File: config.mk
export PLATFORM = ihp-sg13g2
export DESIGN_NAME = hazard_stall_ctrl
export DESIGN_NICKNAME = d
export VERILOG_FILES = /design/src/rtl/hazard_stall_ctrl.sv
export SDC_FILE = /design/constraint.sdc
export NUM_CORES = 1
export LEC_CHECK = 0
export BUFFER_PORTS_ARGS = -buffer_cell sg13g2_buf_2
export CAP_MARGIN = 20
export CORE_MARGIN = 22
export CORE_UTILIZATION = 40
export CTS_CLUSTER_DIAMETER = 60
export DETAILED_ROUTE_END_ITERATION = 6
export PLACE_DENSITY_LB_ADDON = 0.05
export SLEW_MARGIN = 20
export SYNTH_ARGS = -nofsm -noshare
export SYNTH_HDL_FRONTEND = slang
export SYNTH_SLANG_ARGS = --single-unit
export TNS_END_PERCENT = 20
File: constraint.sdc
create_clock -name clk -period 6.7 [get_ports clk]
set_input_delay 1.675 -clock clk [delete_from_list [all_inputs] [get_ports clk]]
set_output_delay 1.675 -clock clk [all_outputs]
set_load 0.005 [all_outputs]
File: src/rtl/hazard_stall_ctrl.sv
// Stall/flush controller for the 5-stage MIPS pipeline.
// Detects Tuse/Tnew register hazards against E and M, tracks the mult/div
// busy window, drives pipeline register enables/clear and counts stall cycles.
module hazard_stall_ctrl #(
    parameter int unsigned MULT_CYC = 5,
    parameter int unsigned DIV_CYC  = 10,
    parameter int unsigned CNT_W    = 4
) (
    input  logic        clk,
    input  logic        reset,
    input  logic [4:0]  D_rs,
    input  logic [4:0]  D_rt,
    input  logic [1:0]  D_Tuse_rs,
    input  logic [1:0]  D_Tuse_rt,
    input  logic        D_is_md,
    input  logic [4:0]  E_A3,
    input  logic [1:0]  E_Tnew,
    input  logic [4:0]  M_A3,
    input  logic [1:0]  M_Tnew,
    input  logic        E_start_mult,
    input  logic        E_start_div,
    output logic        F_EN,
    output logic        D_EN,
    output logic        E_clr,
    output logic        M_EN,
    output logic        stall,
    output logic        md_busy,
    output logic [31:0] stall_cnt
);

    logic [CNT_W-1:0] r_cnt;
    logic [31:0]      r_stall_cnt;

    logic w_stall_rs;
    logic w_stall_rt;
    logic w_md_busy;
    logic w_stall;

    // Register hazards: a D-stage source that needs its value before the
    // producer in E/M can forward it. Register 0 is never a real dependency.
    always_comb begin
        w_stall_rs = (D_rs != 5'd0) &&
                     (((D_rs == E_A3) && (D_Tuse_rs < E_Tnew)) ||
                      ((D_rs == M_A3) && (D_Tuse_rs < M_Tnew)));
        w_stall_rt = (D_rt != 5'd0) &&
                     (((D_rt == E_A3) && (D_Tuse_rt < E_Tnew)) ||
                      ((D_rt == M_A3) && (D_Tuse_rt < M_Tnew)));
    end

    // MDU busy covers the issue cycle plus the countdown window.
    always_comb begin
        w_md_busy = E_start_mult | E_start_div | (r_cnt != '0);
        w_stall   = w_stall_rs | w_stall_rt | (D_is_md & w_md_busy);
    end

    // Outputs; reset overrides every hazard so the pipeline flows freely.
    always_comb begin
        stall     = ~reset & w_stall;
        md_busy   = ~reset & w_md_busy;
        F_EN      = ~stall;
        D_EN      = ~stall;
        E_clr     = stall;
        M_EN      = 1'b1;
        stall_cnt = r_stall_cnt;
    end

    // MDU countdown: div load beats mult load; a new start reloads, never adds.
    always_ff @(posedge clk or posedge reset) begin
        if (reset) begin
            r_cnt <= '0;
        end else if (E_start_div) begin
            r_cnt <= CNT_W'(DIV_CYC);
        end else if (E_start_mult) begin
            r_cnt <= CNT_W'(MULT_CYC);
        end else if (r_cnt != '0) begin
            r_cnt <= r_cnt - 1'b1;
        end
    end

    // Saturating stall-cycle counter for performance debug.
    always_ff @(posedge clk or posedge reset) begin
        if (reset) begin
            r_stall_cnt <= '0;
        end else if (stall && (r_stall_cnt != 32'hFFFF_FFFF)) begin
            r_stall_cnt <= r_stall_cnt + 32'd1;
        end
    end

endmodule
## Word-level counts from Yosys, hierarchy flattened

Cells that the tools add are included.

- Add/sub/neg operators: 2
- $lt $le $gt $ge: 4
- Eq/ne operators: 5
- Mux-type cells: 3
- Bitwise gates (word level): 9
- Reductions and logical operators: 13

Operator list:

| kind | count |
|---|---|
| $add A32 B1 Y32 const B | 1 |
| $ne A32 B32 Y1 const B | 1 |
| $eq A5 B5 Y1 | 4 |
| $mux W4 | 3 |
| $reduce_bool A5 Y1 | 2 |
| $lt A2 B2 Y1 | 4 |
| $logic_and A1 B1 Y1 | 7 |
| $or A1 B1 Y1 | 4 |
| $reduce_bool A4 Y1 | 1 |
| $sub A4 B1 Y4 const B | 1 |
| $and A1 B1 Y1 | 3 |
| $reduce_bool A3 Y1 | 1 |
| $logic_or A1 B1 Y1 | 2 |
| $not A1 Y1 | 2 |

- Register bits after elaboration: 36
- Output and inout port bits: 38

## Longest topological paths before layout

Gate-level depths: netlist of the first run.

- Depth in word-level cells: 8
- Gate-level depth with buffers: 9
- Mapped depth without buffers: 6

## Least setup slack after synthesis of the first run

OpenSTA, ideal clock, no wires.

- Path kind: input port to output port
- From: input port reset
- To: output port stall
- Data arrival time: 3.056 ns
- Required time: 5.025 ns
- Setup slack: 1.969 ns
- Stages on the path: 8
- Buffers on the path: 3
- Cell sequence: inv_1 -> o21ai_1 -> o21ai_1 -> buf_2 -> buf_2 -> nor2_1 -> inv_1 -> buf_1

- Longest elaborated chain between the ends: 2

Ends and longest elaborated chain:

| item | RTL line | RTL |
|---|---|---|
| start, declared | 10 | `input logic reset,` |
| $not A1 Y1 | 58 | `stall = ~reset & w_stall;` |
| $and A1 B1 Y1 | 58 |  |
| end, declared | 26 | `output logic stall,` |

Every way passes these cells.

## Final worst setup path of the first run

- From: input port D_rs[2]
- To: output port E_clr

- Longest elaborated chain between the ends: 7
- Elaborated cells between the ends (all ways): 10
- Classes of those cells: eq/ne (2); bitwise (3); reduce/logical (5)

Ends and longest elaborated chain:

| item | RTL line | RTL |
|---|---|---|
| start, declared | 11 | `input logic [4:0] D_rs,` |
| $eq A5 B5 Y1, on equally long branches | 43, 44 |  |
| $logic_and A1 B1 Y1, on equally long branches | 43, 44 |  |
| $logic_or A1 B1 Y1 | 43 | `(((D_rs == E_A3) && (D_Tuse_rs < E_Tnew)) \|\|` |
| $logic_and A1 B1 Y1 * | 42 | `w_stall_rs = (D_rs != 5'd0) &&` |
| $or A1 B1 Y1 * (2 in series) | 53 | `w_stall = w_stall_rs \| w_stall_rt \| (D_is_md & w_md_busy);` |
| $and A1 B1 Y1 * | 58 |  |
| end, declared | 24 | `output logic E_clr,` |

Mark *: on every way between the ends. The rest lies on a longest branch, timed or not.

==> results.ini, run 1 <==
[power]
total_power_mw=0.574
p_seq_frac=0.603
p_comb_frac=0.216
power-per-cell-area_nw_per_um2=100
p_leak_nw=420
max-vdd-ir-drop_v=0.00165
internal_power_mw=0.426
power_switching_mw=0.147
clock_power_share=0.181
sw_frac_of_total=0.257

[flow_run]
drv_cap=0

[yosys]
ys_seq_area_frac=0.354
ys.flop_type=dfrbpq_1
syn-cell-area_sq_um=4990
synth_xor_area_frac=0.0553
synth-compound-area-share=0.217
synth_seq_cells=36
synth_top_area_frac=0.354
yosys-top-cells-count=o21ai_1, dfrbpq_1, a21oi_1, nand4_1, nand3_1
syn_nets=402
yosys-top-cells-area=dfrbpq_1, o21ai_1, nand4_1, a21oi_1, nand3_1
muxShareOfSynthArea=0.00728
synth_comb_area_leader=simple AND/OR/NAND/NOR gates
avgSynthCellArea_sq_um=13.5
yosysWarnings=1
yosys.area_share.simple=0.290
synth_top_area_cell=dfrbpq_1
yosys.cell_count.top_type=o21ai_1
synth_cells=369
synthDistinctLibCells=33

[setup_path]
crit_type=in2out
worstSetupStartpointType=input port
cp_slowest_cell=a21oi_1
crit_chain=buf_2, xor2_1, nor4_1, nand4_1, a21oi_1, nor2_1, inv_1, buf_2
cp.required_ns=5.03
arrival_ns=2.79
critPathCaptureType=output pin
critPathMaxFanout=6
critPathMaxStageDelay_ns=0.25
cp_common_cell=buf_2

[sta]
fin_setup_tns_ns=0
hold_slack_ns=0.334
setup_viol=0
slew_headroom=0.783
max_freq_mhz=224
period_share=0.666
hold_viol=0
fin_skew_ns=0.00566
slew_violations=0
fin_crit_ns=4.46
drv_fanout=0
worst_slew_pin_slew_ns=0.545
grt_setup_unrepaired=no

[die]
dieArea_sq_um=24200
row_count=29
io_pins=71
core_sq_um=12200
n_tap_cell=0
die-width_um=156
die_y_um=156
start_util=0.408

[placement]
dp.cells=445
dp_hpwl_um=9700
gp_congestion=0.514
portBuffers=69

[route]
drt-metal2-wl_um=6810
first_pass_iters=4
wl_metal3_um=5260
antenna_left=0
wl_per_cell_um=27.0
remaining_drc_errors=0
vias_per_cell=6.56
drt_iter0_markers=142
vias=3003
top_layer_used=Metal5
routed_wl_um=12400
routed-wl-metal4_um=276

[clock_network]
tritoncts=done
cts-buffers-inserted=9
clockRootBuffer=buf_4
cts_resized=0
clk_pin_slew_worst_paths_ns=0.04
h-tree-depth=3
cts_num_sinks=36
cts.repair_timing.setup_buffer_count=0
postCtsHoldBufs=0
clk_latency_ns=0.23
clock_path_buffers=2

[finish]
syn_to_final_growth_pct=14.9
drive_gt1_frac=0.179
register_area_sq_um=1760
fill_cells=788
nets=489
multi_input_area_sq_um=2840
final_cells=458
antennaDiodeCount=0

[worst_hold_path]
hold_class=reg2reg

[global_routing]
grt_usage=0.0692
grt_pass1_wl_um=19100
gr-total-overflow=0
antenna_found_initial=0
grt_start_max_net_pins=9
grt_pass1_vias=2961

[run_status]
outcome=complete, no violations

## sequential cells by signal, summed over array words and instances (netlist names)
register / count
r_cnt: 4
stall_cnt: 32
## final timing paths
path	start	end	slack, ns	cells after the start
max in group asynchronous	reset	stall_cnt[19]	4.23	5
worst max-delay path	D_rs[2]	E_clr	2.24	8
min in group asynchronous	reset	stall_cnt[1]	1.77	2
worst min-delay path	r_cnt[0]	r_cnt[0]	0.33	1
worst max register to register	stall_cnt[3]	stall_cnt[21]	4.68	7
worst min register to register	r_cnt[0]	r_cnt[0]	0.33	1
## power by group through the flow
stage	Sequential [mW]	Combinational, mW	Clock (mW)
finish	0.346	0.124	0.104
global route	0.350	0.137	0.115
CTS	0.346	0.125	0.107
detailed placement	0.350	0.124	0
global placement	0.349	0.124	0
floorplan	0.342	0.0779	0
## worst max-delay path: cells and delay by family
kind	cells	cell delay, ns
simple gates	3	0.53
compound gates	1	0.25
buf+inv	3	0.23
xor+xnor	1	0.11
## stage by stage
step	area (sq um)	util	setup slack (ns)
final	5730	0.469	2.24
after floorplan	4990	-	1.97
after global placement	5580	0.457	2.28
after global routing	5730	0.469	2.06
after CTS	5730	0.469	2.22
after detailed placement	5580	0.457	2.23
## metal layers
layer   GRT usage  up-vias
Metal1          -     1550
Metal2      0.179     1379
Metal3      0.106       69
Metal4          0        5
Metal5          0        -
## cell usage in the layout, fill, tap and decap left out, types with 2 or more instances in the layout
cell	instances
o21ai_1	76
or4_1	3
nor4_1	7
nand2b_1	7
xnor2_1	6
or2_1	6
nand2_1	18
nand3_1	23
a221oi_1	4
buf_2	69
nand4_1	30
nor2b_1	5
nor3_1	21
dfrbpq_1	36
and4_1	4
mux2_1	2
a21oi_1	33
a21o_1	2
and2_1	5
inv_1	22
buf_4	9
nor2_1	16
xor2_1	13
buf_1	33
## area by class of cell
| type | instances | area share |
|---|---|---|
| Tie cell | 1 | 0.00127 |
| Clock buffer | 9 | 0.0228 |
| Timing Repair Buffer | 102 | 0.151 |
| Multi-Input combinational cell | 288 | 0.496 |
| Sequential cell | 36 | 0.308 |
| Inverter | 18 | 0.0171 |
| Clock inverter | 4 | 0.00380 |
## cell families after synthesis
kind of cell,after synthesis
flops,36
simple gates,151
xor+xnor,19
mux,2
other cells,1
compound gates,116
buf+inv,44
No activity file was read; power rests on OpenSTA's default activity.
==> inputs of run 2 (changes only) <==
clock period = 4.35 ns   (was 6.7 ns; I/O delays follow)
==> run 2 against run 1 <==
Effect of this change: count of clock-buffer cells in the layout is the same; cell area is the same; sequential share of layout area is the same; highest routed layer is now Metal4.
==> results.ini, run 2 (synthesis results as in run 1) <==
[global_routing]
grt_start_max_net_pins=9
grt_pass1_vias=3033
gr-total-overflow=0
grt_usage=0.0698
grt_pass1_wl_um=19300
antenna_found_initial=0

[finish]
drive_gt1_frac=0.179
antennaDiodeCount=0
layout_commonest_cell=o21ai_1
utilization=0.469
largest_reg_flops=32
final_cells=458
layout_common_cells=o21ai_1, buf_2, dfrbpq_1
multi_input_area_sq_um=2840
fill_cells=775
syn_to_final_growth_pct=14.9
nets=489
register_area_sq_um=1760

[route]
drt-metal2-wl_um=6470
remaining_drc_errors=0
vias=2971
wl_metal3_um=5270
vias_per_cell=6.49
first_pass_iters=4
routed-wl-metal4_um=402
top_layer_used=Metal4
antenna_left=0
routed_wl_um=12100
wl_per_cell_um=26.5
drt_iter0_markers=189

[clock_network]
clk_latency_ns=0.24
clockRootBuffer=buf_4
cts_resized=0
cts.repair_timing.setup_buffer_count=0
h-tree-depth=3
cts_num_sinks=36
clock_path_buffers=2
clk_pin_slew_worst_paths_ns=0.04
postCtsHoldBufs=0
tritoncts=done
cts-buffers-inserted=9

[setup_path]
critPathMaxStageDelay_ns=0.23
cp_slowest_cell=a21oi_1
critPathCaptureType=output pin
worstSetupStartpointType=input port
crit_type=in2out
cp.required_ns=3.26
arrival_ns=2.16
critPathMaxFanout=6
crit_chain=buf_2, or2_1, a221oi_1, nand4_1, a21oi_1, nor2_1, inv_1, buf_2
cp_common_cell=buf_2

[die]
die_y_um=156
die-width_um=156
start_util=0.408
io_pins=71
core_sq_um=12200
dieArea_sq_um=24200
row_count=29
n_tap_cell=0

[power]
total_power_mw=0.886
clock_power_share=0.184
internal_power_mw=0.656
sw_frac_of_total=0.259
p_seq_frac=0.601
p_leak_nw=424
max-vdd-ir-drop_v=0.00142
power-per-cell-area_nw_per_um2=155
p_comb_frac=0.215
power_switching_mw=0.229

[sta]
max_freq_mhz=308
fin_skew_ns=0.00802
grt_setup_unrepaired=no
fin_crit_ns=3.25
drv_fanout=0
slew_violations=0
period_share=0.747
hold_viol=0
setup_viol=0
worst_slew_pin_slew_ns=0.551
fin_setup_tns_ns=0
slew_headroom=0.780

[placement]
portBuffers=69
dp_hpwl_um=9590
dp.cells=445
gp_congestion=0.514

[flow_run]
drv_cap=0

[worst_hold_path]
hold_class=reg2reg

[run_status]
outcome=complete, no violations

==> run 2: path summary, 6_finish.rpt <==
| check | cells past startpoint | slack, ns | startpoint | end |
|---|---|---|---|---|
| min in group asynchronous | 2 | 1.22 | reset | r_cnt[3] |
| max in group asynchronous | 5 | 2.41 | reset | stall_cnt[17] |
| hold / removal | 1 | 0.33 | r_cnt[0] | r_cnt[0] |
| hold reg to reg | 1 | 0.33 | r_cnt[0] | r_cnt[0] |
| setup reg to reg | 7 | 2.36 | stall_cnt[3] | stall_cnt[24] |
| setup / recovery | 8 | 1.10 | D_rs[4] | E_clr |
==> run 2: critical path: cells and delay by family <==
family | cells | cell delay [ns]
buffers and inverters | 3 | 0.24
and+or+nand+nor | 3 | 0.44
AOI/OAI and AO/OA | 2 | 0.40
==> run 2: layout make-up <==
cell class,count,area share
timing repair buffer,102,0.151
tie,1,0.00127
multi-input combinational,288,0.496
inverter,18,0.0171
clock inverter,4,0.00380
clock buffer,9,0.0228
sequential,36,0.308
==> run 2: metrics by stage <==
stage	cell area (sq um)	hold WS (ns)	setup slack (ns)
after CTS	5730	0.333	1.05
after detailed placement	5580	0.320	1.05
after floorplan	4990	0.292	0.794
final	5730	0.328	1.10
after global placement	5580	0.326	1.08
after global routing	5730	0.355	0.908
==> run 2: power by group through the flow <==
stage | Sequential [mW] | Clock, mW | Combinational (mW)
after global routing | 0.537 | 0.182 | 0.213
after floorplan | 0.527 | 0 | 0.120
after CTS | 0.532 | 0.170 | 0.192
after detailed placement | 0.537 | 0 | 0.191
after global placement | 0.538 | 0 | 0.190
final | 0.532 | 0.163 | 0.191
==> run 2: layer usage <==
metal   up-vias  GRT usage
Metal1     1551          -
Metal2     1351      0.183
Metal3       69      0.106
Metal4        0          0
Metal5        -          0
==> inputs of run 3 (changes only) <==
clock period = 3 ns   (was 4.35 ns; I/O delays follow)
==> run 3 against run 2 <==
Effect of this change: sequential power grew 45%; critical path depth is the same; cell count grew 0.44%; wire length is 0.97% higher; sequential cell count stayed put; global-route usage about the same; combinational power grew 45%; non-clock buffer count is 2 higher; largest cell class unchanged.
==> results.ini, run 3 (synthesis results as in run 1) <==
[power]
power-per-cell-area_nw_per_um2=224
p_seq_frac=0.600
internal_power_mw=0.952
p_leak_nw=417
sw_frac_of_total=0.259
max-vdd-ir-drop_v=0.00216
clock_power_share=0.184
power_switching_mw=0.334
p_comb_frac=0.215

[route]
routed-wl-metal4_um=351
routed_wl_um=12300
antenna_left=0
drt-metal2-wl_um=6640
wl_per_cell_um=26.7
vias_per_cell=6.48
first_pass_iters=4
top_layer_used=Metal4
remaining_drc_errors=0
drt_iter0_markers=177
vias=2979
wl_metal3_um=5280

[die]
dieArea_sq_um=24200
core_sq_um=12200
start_util=0.408
n_tap_cell=0
row_count=29
io_pins=71
die-width_um=156
die_y_um=156

[sta]
grt_setup_unrepaired=no
hold_viol=0
hold_slack_ns=0.325
max_freq_mhz=394
fin_crit_ns=2.54
drv_fanout=0
fin_setup_tns_ns=0
setup_viol=0
fin_skew_ns=0.00896
worst_slew_pin_slew_ns=0.515
slew_violations=0
slew_headroom=0.794
period_share=0.845

[global_routing]
grt_pass1_vias=2977
antenna_found_initial=0
gr-total-overflow=0
grt_usage=0.0702
grt_start_max_net_pins=9
grt_pass1_wl_um=19200

[clock_network]
clk_pin_slew_worst_paths_ns=0.04
clk_latency_ns=0.23
clock_path_buffers=2
h-tree-depth=3
cts_resized=0
cts.repair_timing.setup_buffer_count=0
tritoncts=done
cts_num_sinks=36
cts-buffers-inserted=9
clockRootBuffer=buf_4
postCtsHoldBufs=0

[finish]
utilization=0.470
drive_gt1_frac=0.178
layout_commonest_cell=o21ai_1
syn_to_final_growth_pct=15.2
fin_area_sq_um=5740
largest_reg_flops=32
nets=491
antennaDiodeCount=0
layout_common_cells=o21ai_1, buf_2, dfrbpq_1
fill_cells=800

[setup_path]
crit_type=in2out
critical-path-top-delay-family=simple AND/OR/NAND/NOR gates
critPathMaxStageDelay_ns=0.20
cp_common_cell=buf_2
worstSetupStartpointType=input port
arrival_ns=1.79
crit_chain=buf_2, nor3_1, a21oi_1, nand2_1, o21ai_1, nor2_1, inv_1, buf_2
critPathMaxFanout=6
cp_slowest_cell=nor2_1
critPathCaptureType=output pin
path_buf_inv=3
cp.required_ns=2.25

[placement]
portBuffers=69
dp_hpwl_um=9690
detailed_place.area_sq_um=5590
gp_congestion=0.512

[worst_hold_path]
hold_class=reg2reg

[flow_run]
drv_cap=0

[run_status]
outcome=complete, no violations

[run 3: cell types whose count changed in the layout (fill, tap and decap cells not counted)]
cell and delta:
buf_1 +2
[run 3: final timing paths]
| check | startpoint | to | slack [ns] | depth (start not counted) |
|---|---|---|---|---|
| hold / removal | r_cnt[0] | r_cnt[0] | 0.33 | 1 |
| setup / recovery | E_start_div | E_clr | 0.46 | 8 |
| hold reg to reg | r_cnt[0] | r_cnt[0] | 0.33 | 1 |
| max in group asynchronous | reset | stall_cnt[18] | 1.59 | 4 |
| setup reg to reg | stall_cnt[3] | stall_cnt[22] | 1.05 | 7 |
| min in group asynchronous | reset | stall_cnt[26] | 1.04 | 3 |
[run 3: area by class of cell]
cell class,instances,area [sq um],area share
Clock buffer,9,131,0.0227
Clock inverter,4,21.8,0.00379
Tie cell,1,7.26,0.00126
Multi-Input combinational cell,288,2840,0.495
Timing Repair Buffer,104,880,0.153
Inverter,18,98.0,0.0171
Sequential cell,36,1760,0.307
[run 3: power groups by stage]
stage               Clock [mW]  Combinational, mW  Sequential (mW)
floorplan                    0              0.174            0.764
global placement             0              0.277            0.781
detailed placement           0              0.278            0.779
CTS                      0.246              0.279            0.771
global route             0.267              0.309            0.780
finish                   0.237              0.277            0.772
[run 3: per-stage QoR]
step	worst slack, ns	total power [mW]	std cells
2_1_floorplan	0.119	0.938	369
3_3_place_gp	0.472	1.06	447
3_5_place_dp	0.448	1.06	447
4_1_cts	0.447	1.30	460
5_1_grt	0.296	1.36	460
6_report	0.464	1.29	460
[run 3: worst register-to-register path, stage delays in order, from the launching register on]
cell,delay (ns)
dfrbpq_1,0.26
nand4_1,0.28
nor2b_1,0.24
nand4_1,0.50
buf_1,0.25
nand4_1,0.10
o21ai_1,0.07
o21ai_1,0.11
[run 3: per-layer routing]
metal   track usage  vias up
Metal1            -     1549
Metal2        0.184     1369
Metal3        0.107       61
Metal4            0        0
Metal5            0        -
